==> src/rtl/catch_pkg.sv <==
// Shared types and defaults for the capture-attempt judge.
// Also used by the LFSR that later drives wild-encounter randomness.
package catch_pkg;

    typedef enum logic [1:0] {
        S_IDLE   = 2'd0,
        S_SHAKE  = 2'd1,
        S_PAUSE  = 2'd2,
        S_RESULT = 2'd3
    } catch_state_e;

    // Fibonacci taps 16, 14, 13, 11 as bit positions 15, 13, 12, 10
    localparam logic [15:0] LFSR_TAPS = 16'hB400;

    localparam int          DEF_SHAKE_FRAMES = 16;
    localparam int          DEF_NUM_SHAKES   = 3;
    localparam logic [15:0] DEF_LFSR_SEED    = 16'hACE1;

endpackage

==> src/rtl/lfsr16.sv <==
// Free-running 16-bit Fibonacci LFSR, one step per clock.
// Shifts left with the tap parity entering at bit 0.
module lfsr16 import catch_pkg::*; #(
    parameter logic [15:0] SEED = DEF_LFSR_SEED
) (
    input  logic        clk,
    input  logic        rst_n,
    output logic [15:0] q
);

    always_ff @(posedge clk or negedge rst_n) begin
        if (!rst_n) begin
            q <= SEED;
        end else begin
            q <= {q[14:0], ^(q & LFSR_TAPS)};
        end
    end

endmodule

==> src/rtl/catch_judge.sv <==
// Capture-attempt judge: frame-timed ball shakes with an LFSR draw per shake,
// then a held catch/escape result until the game FSM acknowledges it.
module catch_judge import catch_pkg::*; #(
    parameter int          SHAKE_FRAMES = DEF_SHAKE_FRAMES,
    parameter int          NUM_SHAKES   = DEF_NUM_SHAKES,
    parameter logic [15:0] LFSR_SEED    = DEF_LFSR_SEED
) (
    input  logic       i_clk,
    input  logic       i_rst_n,
    input  logic       i_refresh,
    input  logic       i_collision_done,
    input  logic [7:0] i_catch_rate,
    input  logic       i_ack,
    output logic       o_busy,
    output logic       o_shake_left,
    output logic       o_shake_right,
    output logic [1:0] o_shake_idx,
    output logic       o_result_valid,
    output logic       o_caught
);

    localparam int             FW         = $clog2(SHAKE_FRAMES);
    localparam logic [FW-1:0]  LAST_FRAME = FW'(SHAKE_FRAMES - 1);
    localparam logic [FW-1:0]  HALF_FRAME = FW'(SHAKE_FRAMES / 2);
    localparam logic [1:0]     LAST_SHAKE = 2'(NUM_SHAKES - 1);

    catch_state_e  state_q;
    logic [FW-1:0] frame_q;
    logic [1:0]    idx_q;
    logic [7:0]    sample_q;
    logic          caught_q;
    logic          cd_q;
    logic          cd_qq;
    logic [15:0]   lfsr;
    logic          unused_lfsr_hi;
    logic          cd_rise;
    logic          frame_end;
    logic          shake_pass;

    lfsr16 #(.SEED(LFSR_SEED)) u_lfsr (
        .clk   (i_clk),
        .rst_n (i_rst_n),
        .q     (lfsr)
    );

    assign unused_lfsr_hi = ^lfsr[15:8];
    assign cd_rise        = cd_q & ~cd_qq;
    assign frame_end      = i_refresh && (frame_q == LAST_FRAME);
    assign shake_pass     = (sample_q < i_catch_rate) || (i_catch_rate == 8'hFF);

    always_ff @(posedge i_clk or negedge i_rst_n) begin
        if (!i_rst_n) begin
            state_q  <= S_IDLE;
            frame_q  <= '0;
            idx_q    <= '0;
            sample_q <= '0;
            caught_q <= 1'b0;
            cd_q     <= 1'b0;
            cd_qq    <= 1'b0;
        end else begin
            cd_q  <= i_collision_done;
            cd_qq <= cd_q;
            unique case (state_q)
                S_IDLE: begin
                    if (cd_rise) begin
                        state_q  <= S_SHAKE;
                        frame_q  <= '0;
                        idx_q    <= '0;
                        sample_q <= lfsr[7:0];
                    end
                end
                S_SHAKE: begin
                    if (frame_end) begin
                        frame_q <= '0;
                        if (!shake_pass) begin
                            state_q  <= S_RESULT;
                            caught_q <= 1'b0;
                        end else if (idx_q == LAST_SHAKE) begin
                            state_q  <= S_RESULT;
                            caught_q <= 1'b1;
                        end else begin
                            state_q <= S_PAUSE;
                        end
                    end else if (i_refresh) begin
                        frame_q <= frame_q + 1'b1;
                    end
                end
                S_PAUSE: begin
                    if (frame_end) begin
                        state_q  <= S_SHAKE;
                        frame_q  <= '0;
                        idx_q    <= idx_q + 1'b1;
                        sample_q <= lfsr[7:0];
                    end else if (i_refresh) begin
                        frame_q <= frame_q + 1'b1;
                    end
                end
                S_RESULT: begin
                    if (i_ack) begin
                        state_q  <= S_IDLE;
                        caught_q <= 1'b0;
                        idx_q    <= '0;
                    end
                end
            endcase
        end
    end

    assign o_busy         = (state_q != S_IDLE);
    assign o_shake_left   = (state_q == S_SHAKE) && (frame_q <  HALF_FRAME);
    assign o_shake_right  = (state_q == S_SHAKE) && (frame_q >= HALF_FRAME);
    assign o_shake_idx    = idx_q;
    assign o_result_valid = (state_q == S_RESULT);
    assign o_caught       = caught_q;

endmodule

==> config.mk <==
export PLATFORM = ihp-sg13g2
export DESIGN_NAME = catch_judge
export DESIGN_NICKNAME = d
export VERILOG_FILES = /design/src/rtl/catch_pkg.sv /design/src/rtl/lfsr16.sv /design/src/rtl/catch_judge.sv
export SDC_FILE = /design/constraint.sdc
export NUM_CORES = 1
export LEC_CHECK = 0
export BUFFER_PORTS_ARGS = -buffer_cell sg13g2_buf_4
export CAP_MARGIN = 20
export CORE_MARGIN = 17
export CORE_UTILIZATION = 60
export CTS_BUF_LIST = sg13g2_buf_16
export CTS_CLUSTER_DIAMETER = 50
export DETAILED_ROUTE_END_ITERATION = 10
export MAX_ROUTING_LAYER = Metal4
export PLACE_DENSITY = 0.92
export SETUP_SLACK_MARGIN = 0.3
export SYNTH_ARGS = -nofsm -noshare
export SYNTH_HDL_FRONTEND = slang
export SYNTH_SLANG_ARGS = --single-unit
==> constraint.sdc <==
create_clock -name i_clk -period 1.75 [get_ports i_clk]
set_input_delay 0.35 -clock i_clk [delete_from_list [all_inputs] [get_ports i_clk]]
set_output_delay 0.35 -clock i_clk [all_outputs]
set_load 0.01 [all_outputs]
==> ihp-sg13g2_excerpts/config.mk <==
# Some lines of ihp-sg13g2/config.mk
# A value set with ?= is a default, which the design's own settings replace.
export DONT_USE_CELLS += \
sg13g2_lgcp_1 \
sg13g2_sighold \
sg13g2_slgcp_1 \
sg13g2_dfrbp_2
export CORE_MARGIN ?= 17.5
export PLACE_DENSITY ?= 0.65
export MIN_ROUTING_LAYER    ?= Metal2
export MAX_ROUTING_LAYER    ?= Metal5
==> ihp-sg13g2_excerpts/tech.lef <==
# Some lines of ihp-sg13g2/lef/sg13g2_tech.lef
LAYER Metal1
  TYPE ROUTING ;
  DIRECTION HORIZONTAL ;
  PITCH 0.42 ;
  WIDTH 0.16 ;
END Metal1
LAYER Metal2
  TYPE ROUTING ;
  DIRECTION VERTICAL ;
  PITCH 0.48 ;
  WIDTH 0.20 ;
END Metal2
LAYER Metal3
  TYPE ROUTING ;
  DIRECTION HORIZONTAL ;
  PITCH 0.42 ;
  WIDTH 0.20 ;
END Metal3
LAYER Metal4
  TYPE ROUTING ;
  DIRECTION VERTICAL ;
  PITCH 0.48 ;
  WIDTH 0.20 ;
END Metal4
LAYER Metal5
  TYPE ROUTING ;
  DIRECTION HORIZONTAL ;
  PITCH 0.42 ;
  WIDTH 0.20 ;
END Metal5
# Some lines of ihp-sg13g2/lef/sg13g2_stdcell.lef
SITE CoreSite
  CLASS CORE ;
  SIZE 0.48 BY 3.78 ;
END CoreSite
==> ihp-sg13g2_excerpts/setRC.tcl <==
# Some lines of ihp-sg13g2/setRC.tcl
# Resistance in kohm and capacitance in pF, per um of wire. Final timing uses extracted values instead.
set_layer_rc -layer Metal2 -resistance 2.53519E-03 -capacitance 1.69121E-04
set_layer_rc -layer Metal3 -resistance 1.54329E-03 -capacitance 1.82832E-04
set_layer_rc -layer Metal4 -resistance 6.31424E-04 -capacitance 1.66454E-04
set_layer_rc -layer Metal5 -resistance 6.84051E-04 -capacitance 8.57431E-05
set_wire_rc -signal -resistance 2.07259E-03 -capacitance 1.73072E-04
set_wire_rc -clock -resistance 2.48603E-03 -capacitance 1.44812E-04
==> ihp-sg13g2_excerpts/cells.lib <==
/* An excerpt, not the whole library; the values are those that the flow read. Cells: for some kinds
   of gate, the type with the most total area after synthesis of run 1. It also covers part of the
   worst setup path after layout of run 1. Some of that path's arcs have their delay table, in full.
   Other cells, attributes and tables are omitted. */
/* ihp-sg13g2/lib/sg13g2_stdcell_typ_1p20V_25C.lib */
library (sg13g2_stdcell_typ_1p20V_25C) {
  delay_model : table_lookup;
  capacitive_load_unit (1,pf);
  leakage_power_unit : "1pW";
  time_unit : "1ns";
  voltage_unit : "1V";
  nom_temperature : 25;
  nom_voltage : 1.2;
  operating_conditions (sg13g2_stdcell_typ_1p20V_25C) {
    process : 1;
    temperature : 25;
    voltage : 1.2;
  }
  lu_table_template (TIMING_DELAY_7x7ds1) {
    variable_1 : input_net_transition;
    variable_2 : total_output_net_capacitance;
  }
  cell (sg13g2_buf_1) {
    area : 7.2576;
    pin (X) {
      direction : "output";
      function : "A";
      max_capacitance : 0.3;
      timing () {
        related_pin : "A";
        timing_sense : positive_unate;
        timing_type : combinational;
        cell_fall (TIMING_DELAY_7x7ds1) {
          index_1 ("0.0186, 0.0966, 0.174, 0.3294, 0.6408, 1.263, 2.5074");
          index_2 ("0.001, 0.0234, 0.039, 0.0648, 0.108, 0.18, 0.3");
          values ( \
            "0.0526983, 0.107891, 0.142774, 0.200168, 0.296146, 0.455843, 0.722237", \
            "0.0854813, 0.142136, 0.177085, 0.234525, 0.330515, 0.491617, 0.756459", \
            "0.105421, 0.163464, 0.198522, 0.256115, 0.352066, 0.511884, 0.778005", \
            "0.132725, 0.194589, 0.229552, 0.287209, 0.383192, 0.54323, 0.809102", \
            "0.16867, 0.237272, 0.27227, 0.32979, 0.425438, 0.585066, 0.851331", \
            "0.212305, 0.292907, 0.329177, 0.387075, 0.482603, 0.641712, 0.908017", \
            "0.262584, 0.362418, 0.402889, 0.463657, 0.559591, 0.719389, 0.985341" \
          );
        }
      }
    }
    pin (A) {
      direction : "input";
      capacitance : 0.00226339;
    }
  }
  cell (sg13g2_dfrbpq_1) {
    area : 48.9888;
    cell_leakage_power : 510.516;
    pin (Q) {
      direction : "output";
      function : "IQ";
      max_capacitance : 0.3;
    }
    pin (CLK) {
      direction : "input";
      capacitance : 0.00276968;
    }
    pin (D) {
      direction : "input";
      capacitance : 0.00141962;
    }
    pin (RESET_B) {
      direction : "input";
      capacitance : 0.00508666;
    }
    ff (IQ,IQN) {
      clear : "RESET_B'";
      clocked_on : "CLK";
      next_state : "D";
    }
  }
  cell (sg13g2_inv_1) {
    area : 5.4432;
    cell_leakage_power : 63.0032;
    pin (Y) {
      direction : "output";
      function : "!(A)";
      max_capacitance : 0.3;
    }
    pin (A) {
      direction : "input";
      capacitance : 0.00286745;
    }
  }
  cell (sg13g2_mux2_2) {
    area : 19.9584;
    cell_leakage_power : 309.292;
    pin (X) {
      direction : "output";
      function : "(!S*A0)+(S*A1)";
      max_capacitance : 0.6;
    }
    pin (A0) {
      direction : "input";
      capacitance : 0.00277208;
    }
    pin (A1) {
      direction : "input";
      capacitance : 0.00287527;
    }
    pin (S) {
      direction : "input";
      capacitance : 0.00504218;
    }
  }
  cell (sg13g2_nand2b_1) {
    area : 9.072;
    cell_leakage_power : 128.618;
    pin (Y) {
      direction : "output";
      function : "!(!A_N*B)";
      max_capacitance : 0.3;
    }
    pin (A_N) {
      direction : "input";
      capacitance : 0.00224218;
    }
    pin (B) {
      direction : "input";
      capacitance : 0.00302537;
    }
  }
  cell (sg13g2_o21ai_1) {
    area : 9.072;
    cell_leakage_power : 126.64;
    pin (Y) {
      direction : "output";
      function : "!((A1+A2)*B1)";
      max_capacitance : 0.3;
      timing () {
        related_pin : "A2";
        timing_sense : negative_unate;
        timing_type : combinational;
        cell_rise (TIMING_DELAY_7x7ds1) {
          index_1 ("0.0186, 0.0966, 0.174, 0.3294, 0.6408, 1.263, 2.5074");
          index_2 ("0.001, 0.0234, 0.039, 0.0648, 0.108, 0.18, 0.3");
          values ( \
            "0.0584838, 0.216364, 0.323736, 0.501108, 0.797254, 1.29094, 2.11355", \
            "0.0878974, 0.251992, 0.359716, 0.537206, 0.834034, 1.32767, 2.1505", \
            "0.108542, 0.286795, 0.394957, 0.572486, 0.869307, 1.3633, 2.186", \
            "0.138326, 0.351492, 0.466028, 0.646014, 0.942668, 1.43697, 2.25916", \
            "0.182284, 0.454787, 0.590403, 0.787454, 1.09313, 1.58775, 2.4096", \
            "0.246029, 0.602823, 0.773941, 1.01491, 1.36082, 1.8818, 2.7062", \
            "0.341258, 0.812032, 1.03885, 1.34698, 1.78162, 2.39048, 3.28783" \
          );
        }
      }
    }
    pin (A1) {
      direction : "input";
      capacitance : 0.00337155;
    }
    pin (A2) {
      direction : "input";
      capacitance : 0.0033406;
    }
    pin (B1) {
      direction : "input";
      capacitance : 0.00320963;
    }
  }
  cell (sg13g2_or2_1) {
    area : 9.072;
    pin (X) {
      direction : "output";
      function : "(A+B)";
      max_capacitance : 0.3;
      timing () {
        related_pin : "A";
        timing_sense : positive_unate;
        timing_type : combinational;
        cell_fall (TIMING_DELAY_7x7ds1) {
          index_1 ("0.0186, 0.0966, 0.174, 0.3294, 0.6408, 1.263, 2.5074");
          index_2 ("0.001, 0.0234, 0.039, 0.0648, 0.108, 0.18, 0.3");
          values ( \
            "0.0927283, 0.157376, 0.193404, 0.251186, 0.347438, 0.507274, 0.773598", \
            "0.122088, 0.187558, 0.223618, 0.281505, 0.377676, 0.537585, 0.803749", \
            "0.142595, 0.209748, 0.246085, 0.304107, 0.400403, 0.56034, 0.826462", \
            "0.172335, 0.242905, 0.279786, 0.338107, 0.434607, 0.594686, 0.861024", \
            "0.213307, 0.291009, 0.328787, 0.387454, 0.484162, 0.64445, 0.910705", \
            "0.26711, 0.357022, 0.396859, 0.456482, 0.553222, 0.713341, 0.979829", \
            "0.336375, 0.446058, 0.490839, 0.553883, 0.653295, 0.813734, 1.08136" \
          );
        }
      }
    }
    pin (A) {
      direction : "input";
      capacitance : 0.00246875;
    }
    pin (B) {
      direction : "input";
      capacitance : 0.00229712;
    }
  }
}
Use of the excerpt's cells after synthesis of run 1
{"cell_type": "dfrbpq_1", "n": 35, "total_area_um2": 1714.6}
{"cell_type": "nand2b_1", "n": 14, "total_area_um2": 127.0}
{"cell_type": "inv_1", "n": 19, "total_area_um2": 103.4}
{"cell_type": "o21ai_1", "n": 10, "total_area_um2": 90.7}
{"cell_type": "mux2_2", "n": 4, "total_area_um2": 79.8}
{"cell_type": "or2_1", "n": 2, "total_area_um2": 18.1}
{"cell_type": "types not in the excerpt (22)", "n": 58, "total_area_um2": 645.9}
{"cell_type": "total", "n": 142, "total_area_um2": 2779.7}

Worst setup path after layout of run 1, arc by arc
Extracted parasitics: loads include the wires, and delays are computed at the effective capacitance, not at the whole load.
{"block": "layout_path_start", "kind": "register -> register", "launch_clock_arrival_ns": 0.1549}
{"cell_type": "dfrbpq_1", "arc": "CLK -> Q", "edges": "rise -> fall", "wire_delay_in_ns": 0.0000, "input_slew_ns": 0.0203, "load_cap_pF": 0.0363, "arc_delay_ns": 0.2381}
{"cell_type": "or2_1", "arc": "A -> X", "edges": "fall -> fall", "wire_delay_in_ns": 0.0008, "input_slew_ns": 0.1165, "load_cap_pF": 0.0136, "arc_delay_ns": 0.1644}
{"cell_type": "nor3_2", "arc": "C -> Y", "edges": "fall -> rise", "wire_delay_in_ns": 0.0002, "input_slew_ns": 0.0589, "load_cap_pF": 0.0357, "arc_delay_ns": 0.2174}
{"cell_type": "nor2_2", "arc": "A -> Y", "edges": "rise -> fall", "wire_delay_in_ns": 0.0009, "input_slew_ns": 0.2515, "load_cap_pF": 0.0350, "arc_delay_ns": 0.1634}
{"cell_type": "buf_1", "arc": "A -> X", "edges": "fall -> fall", "wire_delay_in_ns": 0.0003, "input_slew_ns": 0.1114, "load_cap_pF": 0.0310, "arc_delay_ns": 0.1631}
{"cell_type": "o21ai_1", "arc": "A2 -> Y", "edges": "fall -> rise", "wire_delay_in_ns": 0.0004, "input_slew_ns": 0.1022, "load_cap_pF": 0.0059, "arc_delay_ns": 0.1254}
{"block": "layout_path_end", "t_arrival_ns": 1.2294, "required_ns": 1.7663, "slack_ns": 0.5370}

==> results of run 1 <==
## cell usage after synthesis (2+ instances only)
library cell / number
dfrbpq_1: 35
inv_1: 19
nand2b_1: 14
o21ai_1: 10
nand2_1: 7
nor2_1: 7
nor2b_1: 7
a221oi_1: 4
mux2_2: 4
a21o_1: 3
a21oi_1: 3
and4_1: 3
nor3_1: 3
xor2_1: 3
nand3_1: 2
nand4_1: 2
nor2_2: 2
nor3_2: 2
or2_1: 2
xnor2_1: 2
## per-stage QoR
| step | power (mW) | util [%] |
|---|---|---|
| 2_1_floorplan | 1.55 | - |
| 3_3_place_gp | 1.65 | 70.7 |
| 3_5_place_dp | 1.68 | 70.7 |
| 4_1_cts | 2.72 | 80.7 |
| 5_1_grt | 2.80 | 80.7 |
| 6_report | 2.70 | 80.7 |
## power by group through the flow
stage | Sequential [mW] | Combinational (mW) | Clock (mW)
after CTS | 1.32 | 0.362 | 1.03
final | 1.32 | 0.360 | 1.02
after global routing | 1.34 | 0.402 | 1.07
after detailed placement | 1.33 | 0.354 | 0
after global placement | 1.32 | 0.335 | 0
after floorplan | 1.30 | 0.253 | 0
## flip-flops by register name, indices dropped and copies added, names as in the netlist
signal / cells
state_q: 2
cd_qq: 1
o_caught: 1
frame_q: 4
o_shake_idx: 2
u_lfsr.q: 16
cd_q: 1
sample_q: 8
## path summary, 6_finish.rpt
kind | startpoint | end | slack [ps]
min reg2reg | u_lfsr.q[8]$_DFF_PN0_ | u_lfsr.q[9]$_DFF_PN0_ | 210
max in group asynchronous | i_rst_n | sample_q[0]$_DFFE_PN0P_ | 870
max | state_q[1]$_DFFE_PN0P_ | sample_q[4]$_DFFE_PN0P_ | 540
min | u_lfsr.q[8]$_DFF_PN0_ | u_lfsr.q[9]$_DFF_PN0_ | 210
min in group asynchronous | i_rst_n | frame_q[0]$_DFFE_PN0P_ | 400
max reg2reg | state_q[1]$_DFFE_PN0P_ | sample_q[4]$_DFFE_PN0P_ | 540
## per-layer routing
metal	wire, µm	up-vias	part of all wire [%]	GRT usage, %
Metal1	-	577	-	-
Metal2	2430	483	55	17.6
Metal3	1760	34	40	9.01
Metal4	187	0	4.3	0.280
Metal5	0	-	0	-
## layout make-up
class / instances / area [µm²]
Sequential cell: 35 / 1710
Multi-Input combinational cell: 87 / 938
Fill cell: 142 / 838
Clock buffer: 9 / 408
Timing Repair Buffer: 25 / 319
Inverter: 19 / 103
Clock inverter: 5 / 27.2
## cell families after synthesis
| family | after synthesis |
|---|---|
| flops | 35 |
| simple gates | 56 |
| xor+xnor | 5 |
| mux | 5 |
| buf+inv | 20 |
| compound gates | 21 |
==> summary.md, run 1 <==
| Metric | Value |
|---|---|
| Hold slack | 205 ps |
| Top FF cell, synth | dfrbpq_1 |
| Sw frac | 19.3% |
| Synth cell types | 28 |
| Commonest non-fill, non-tap cell in the layout | dfrbpq_1 |
| Max_cap viols | 0 |
| Critical path's largest stage delay | 240 ps |
| WP buf/inv | 1 |
| # IOs | 20 |
| Max Clk Rate | 0.824 GHz |
| Simple-Gate Fraction of Synth Area | 19.4% |
| Synth Net Count | 155 |
| Cell count after synthesis | 142 |
| Avg Cell Area, Syn | 19.6 µm² |
| Peak supply drop | 4690 µV |
| DP Wirelength | 3.18 mm |
| Fin. Hold Viols | 0 |
| CP cell instances | or2_1, nor3_2, nor2_2, buf_1, o21ai_1 |
| Clock Skew | 1.14 ps |
| Largest net degree at the start of global routing | 9 |
| Vias per cell | 6.08 |
| Share of layout cells above drive strength 1 | 21.1% |
| Number of tapcells | 0 |
| Worst hold path type | reg -> reg |
| Root Buffer Master | buf_16 |
| Post-CTS Setup Bufs | 0 |
| Hold_buf cts | 0 |
| DP Cell Count | 166 |
| Max-Slew Margin vs Limit | 90.0% |
| Most frequent cells in the layout | dfrbpq_1 (35), inv_1 (24), buf_4 (19) |
| Design area | 3510 µm² |
| Remaining antenna violation count after routing | 0 |
| GRT Total Usage | 8.97% |
| Crit Path Max Fanout | 8 |
| Area Growth Syn to Fin | 26.3% |
| Arrival time at the worst endpoint | 1230 ps |
| Multiplexer share of the synthesized area | 3.52% |
| Top delay family on crit path | simple AND/OR/NAND/NOR gates |
| First-pass GRT wire length | 7.18 mm |
| Top post-synthesis cells by area | dfrbpq_1 (62%), nand2b_1 (4.6%), inv_1 (3.7%) |
| RSZ-0062 raised after global routing | false |
| Xor and xnor area share after synthesis | 2.61% |
| Synthesized area | 2780 µm² |
| Die height | 102 µm |
| Post-DR wirelength/cell | 24.3 µm |
| Minimum clock period after layout | 1210 ps |
| Worst-Skew Late Latency | 160 ps |
| Worst reg2reg path depth | 5 |
| Power Density | 770 nW/µm² |
| Number of max-fanout violations in the final report | 0 |
| Total gr overflow | 0 |
| Total Wirelength | 4.38 mm |
| IO buf count | 19 |
| Critical path type | reg -> reg |
| Final worst slack | 537 ps |
| Seq pwr share | 48.9% |
| Pre-Repair DR Iteration Count | 4 |
| CP required | 1770 ps |
| Via count | 1094 |
| Pre-CTS setup slack | 417 ps |
| Detailed router's first-iteration violation count | 49 |
| Slew @ Worst Pin | 252 ps |
| FP Rows | 17 |
| Die area | 10400 µm² |
| Worst path slowest cell | dfrbpq_1 |
| Hold Path Depth | 0 |
| CP endpoint kind | flip-flop |
| Initial cell density of the core | 63.9% |
| Post-synthesis compound-gate area fraction | 8.22% |
| Antenna diodes | 0 |
| Final setup viols | 0 |
| Final setup TNS | 0 ps |
| Combinational Power Share | 13.3% |
| Int Power | 2.18 mW |
| Die Width | 102 µm |
| Period utilization | 69.3% |
| Filler-free cell count of the finished design | 180 |
| Initial antenna violation count | 0 |
| CP Depth | 5 |
| Htree depth | 3 |
| Post-synth top area cell | dfrbpq_1 |
| Clock sink count | 35 |
| P_leak | 89.1 nW |
| Worst-path clk slew | 20 ps |
| Synth warnings | 1 |
| Clk network pwr share | 37.8% |
| Post-layout nets | 190 |
| Status | finished clean |
| Sw Pwr | 523 µW |
| Max Slew Vio Count | 0 |
| Clock buffer depth | 2 |
| Core box area | 4350 µm² |
| CTS Buf Count | 9 |
| Post-synth top area share | 61.7% |
| Post-cts resize count | 0 |
| # DRC | 0 |
| CP startpoint kind | flip-flop |
| Largest family of logic cells by synthesized area | simple AND/OR/NAND/NOR gates |
| Cell Area, Placed | 3080 µm² |
| CTS tree | done |
| Post-synthesis sequential element count | 35 |
| Sequential area share after synthesis | 61.7% |
| RePlAce Congestion | 0.605 |
| Vias in the first global route | 1128 |
(Power assumes the default switching activity.)
==> inputs of run 2 (changes only) <==
Settings changed: ABC_AREA from default to 1, CORE_UTILIZATION 60 to 56, PLACE_DENSITY 0.92 to 0.87.
Clock period 1.75 ns to 1.3 ns, I/O delays scaled along.
==> run 2 against run 1 <==
Effect of this change: sequential share of layout area down 4.2 points; maximum frequency up 5.0%; core utilization up 6.8 points; combinational power rose to 2.6 times the previous value; die area up 2.6%; via count up 31%; clock skew up 2.1 ps; clock power up 38%; global-route usage up 2.0 points; clock-buffer cell count unchanged; setup slack worse by 390 ps.
==> summary.md, run 2 <==
| Metric | Value |
|---|---|
| DP Wirelength | 3.06 mm |
| Post-synth top area share | 63.6% |
| Die area | 10700 µm² |
| Remaining antenna violation count after routing | 0 |
| Synthesized area | 2690 µm² |
| Post-synthesis sequential element count | 35 |
| Setup crit start | frame_q[1]$_DFFE_PN0P_ |
| Die Width | 103 µm |
| Die height | 103 µm |
| Vias in the first global route | 1248 |
| Synth cell types | 21 |
| Vias per cell | 6.16 |
| Metal2 Use GR | 22.3% |
| Status | finished clean |
| Worst path slowest cell | dfrbpq_2 |
| Initial antenna violation count | 0 |
| GRT Total Usage | 11.0% |
| Fin. Hold Viols | 0 |
| Final total power | 4.19 mW |
| Worst reg2reg path depth | 10 |
| Reg2reg setup slack | 140 ps |
| Period utilization | 88.9% |
| CP endpoint kind | flip-flop |
| Top FF cell, synth | dfrbpq_1 |
| P_leak | 80.0 nW |
| GR Util Metal3 | 9.88% |
| Sequential Area | 1720 µm² |
| IO buf count | 19 |
| Arrival time at the worst endpoint | 1180 ps |
| Pre-Repair DR Iteration Count | 4 |
| Initial cell density of the core | 61.1% |
| Antenna diodes | 0 |
| Launching point of the worst reg2reg path | frame_q[1]$_DFFE_PN0P_ |
| Biggest register | u_lfsr.q |
| Post-layout nets | 242 |
| FF-to-FF End | o_shake_idx[1]$_DFFE_PN0P_ |
| Max FFs per register | 16 |
| CP cell instances | and3_2, nand3_1, a21oi_2, inv_2, nor2_2, buf_1, nand3_1, nand2_1, nand2_1, o21ai_1 |
| CP endpoint | o_shake_idx[1]$_DFFE_PN0P_ |
| Synth warnings | 1 |
| CTS Buf Count | 9 |
| Post-DR wirelength/cell | 27.8 µm |
| Share of layout cells above drive strength 1 | 28.4% |
| Slew @ Worst Pin | 267 ps |
| Worst-path clk slew | 20 ps |
| RSZ-0062 raised after global routing | true |
| FILL cells | 110 |
| Detailed router's first-iteration violation count | 186 |
| Power Density | 1080 nW/µm² |
| Post-synth top area cell | dfrbpq_1 |
| Root Buffer Master | buf_16 |
| Layer with the highest usage | Metal2 |
| First-pass GRT wire length | 8.69 mm |
| # IOs | 20 |
| Cell count after synthesis | 158 |
| CP startpoint kind | flip-flop |
| Area Growth Syn to Fin | 43.3% |
| Avg Cell Area, Syn | 17.1 µm² |
| Commonest cells post-synth | dfrbpq_1 (35), nand2_1 (29), inv_1 (28) |
| Commonest non-fill, non-tap cell in the layout | buf_1 |
| Sequential area share after synthesis | 63.6% |
| CTS tree | done |
| Htree depth | 3 |
| FP Rows | 17 |
| Hold_buf cts | 0 |
| Top Registers | u_lfsr.q (16), sample_q (8), frame_q (4) |
| Most common cell in the synthesized netlist | dfrbpq_1 |
| Worst-Skew Late Latency | 160 ps |
| Peak supply drop | 7660 µV |
| Via count | 1430 |
| Critical path type | reg -> reg |
| Total Wirelength | 6.44 mm |
| # DRC | 0 |
| Largest net degree at the start of global routing | 9 |
| Most frequent cells in the layout | buf_1 (34), dfrbpq_1 (31), inv_1 (29) |
| Clock buffer depth | 2 |
| Clock sink count | 35 |
| Number of tapcells | 0 |
| Max Clk Rate | 0.865 GHz |
| Max_cap viols | 0 |
| Final setup viols | 0 |
| RePlAce Congestion | 0.559 |
| Core box area | 4410 µm² |
| Metal4 Track Usage GR | 1.18% |
| Clock Skew | 3.29 ps |
| Footprint of the multi-input gates | 869 µm² |
| Minimum clock period after layout | 1160 ps |
| Worst hold path type | in -> reg |
| Number of max-fanout violations in the final report | 0 |
| Crit Path Max Fanout | 3 |
| CP required | 1330 ps |
| Synth Net Count | 171 |
| Final setup TNS | 0 ps |
| Critical path's largest stage delay | 180 ps |
| Max Slew Vio Count | 0 |
| Top post-synthesis cells by area | dfrbpq_1 (64%), nand2_1 (7.8%), inv_1 (5.7%) |
| Total gr overflow | 0 |
| Max-Slew Margin vs Limit | 89.4% |
## run 2: per-stage QoR
stage	setup slack, ps	area [µm²]	utilization [%]	hold WS, ps	instances
2_1_floorplan	291	2690	-	184	158
3_3_place_gp	225	3020	68.5	189	184
3_5_place_dp	137	3020	68.5	189	184
4_1_cts	196	3670	83.2	185	216
5_1_grt	21.5	3860	87.5	184	232
6_report	144	3860	87.5	193	232
## run 2: power by group
part	total, mW	switching (mW)	internal, mW
clock	1.41	0.392	1.02
sequential	1.83	0.102	1.73
combinational	0.951	0.533	0.419
total	4.19	1.03	3.16
## run 2: layout make-up
class / count / area share (%)
Clock buffer: 9 / 10.6
Clock inverter: 5 / 0.705
Inverter: 29 / 4.32
Multi-Input combinational cell: 93 / 22.5
Sequential cell: 35 / 44.6
Timing Repair Buffer: 61 / 17.3
## run 2: critical path, delay by kind of cell, from the launching register on
family | cells | cell delay, ps
AOI/OAI and AO/OA | 2 | 140
buffers and inverters | 2 | 130
DFF | 1 | 180
and+or+nand+nor | 6 | 560
## run 2: per-layer routing
layer | part of all wire [%] | routed length, µm
Metal5 | 0 | 0
Metal2 | 51 | 3300
Metal4 | 13 | 863
Metal3 | 35 | 2280
## run 2: worst min path at each step
stage	from	to	slack (ps)	cells after the start
5_1_grt	i_collision_done	cd_q$_DFF_PN0_	180	1
6_report	i_collision_done	cd_q$_DFF_PN0_	190	1
4_1_cts	i_collision_done	cd_q$_DFF_PN0_	180	1
3_5_place_dp	u_lfsr.q[8]$_DFF_PN0_	u_lfsr.q[9]$_DFF_PN0_	190	0
3_3_place_gp	u_lfsr.q[8]$_DFF_PN0_	u_lfsr.q[9]$_DFF_PN0_	190	0
2_1_floorplan	u_lfsr.q[8]$_DFF_PN0_	u_lfsr.q[9]$_DFF_PN0_	180	0
## run 2: timing repair
| action | 4_1_cts | 5_1_grt |
|---|---|---|
| setup buffers | 18 | 16 |
| gates resized for setup | 19 | 14 |
| setup endpoints to repair | 16 | 21 |
| pin swaps | 6 | 11 |
## run 2: logic make-up after synthesis
| family | share of synthesized area [%] |
|---|---|
| DFF | 63.6 |
| and+or+nand+nor | 19.4 |
| xor gates and xnor gates | 1.62 |
| AOI/OAI and AO/OA | 9.09 |
| buffers and inverters | 6.26 |
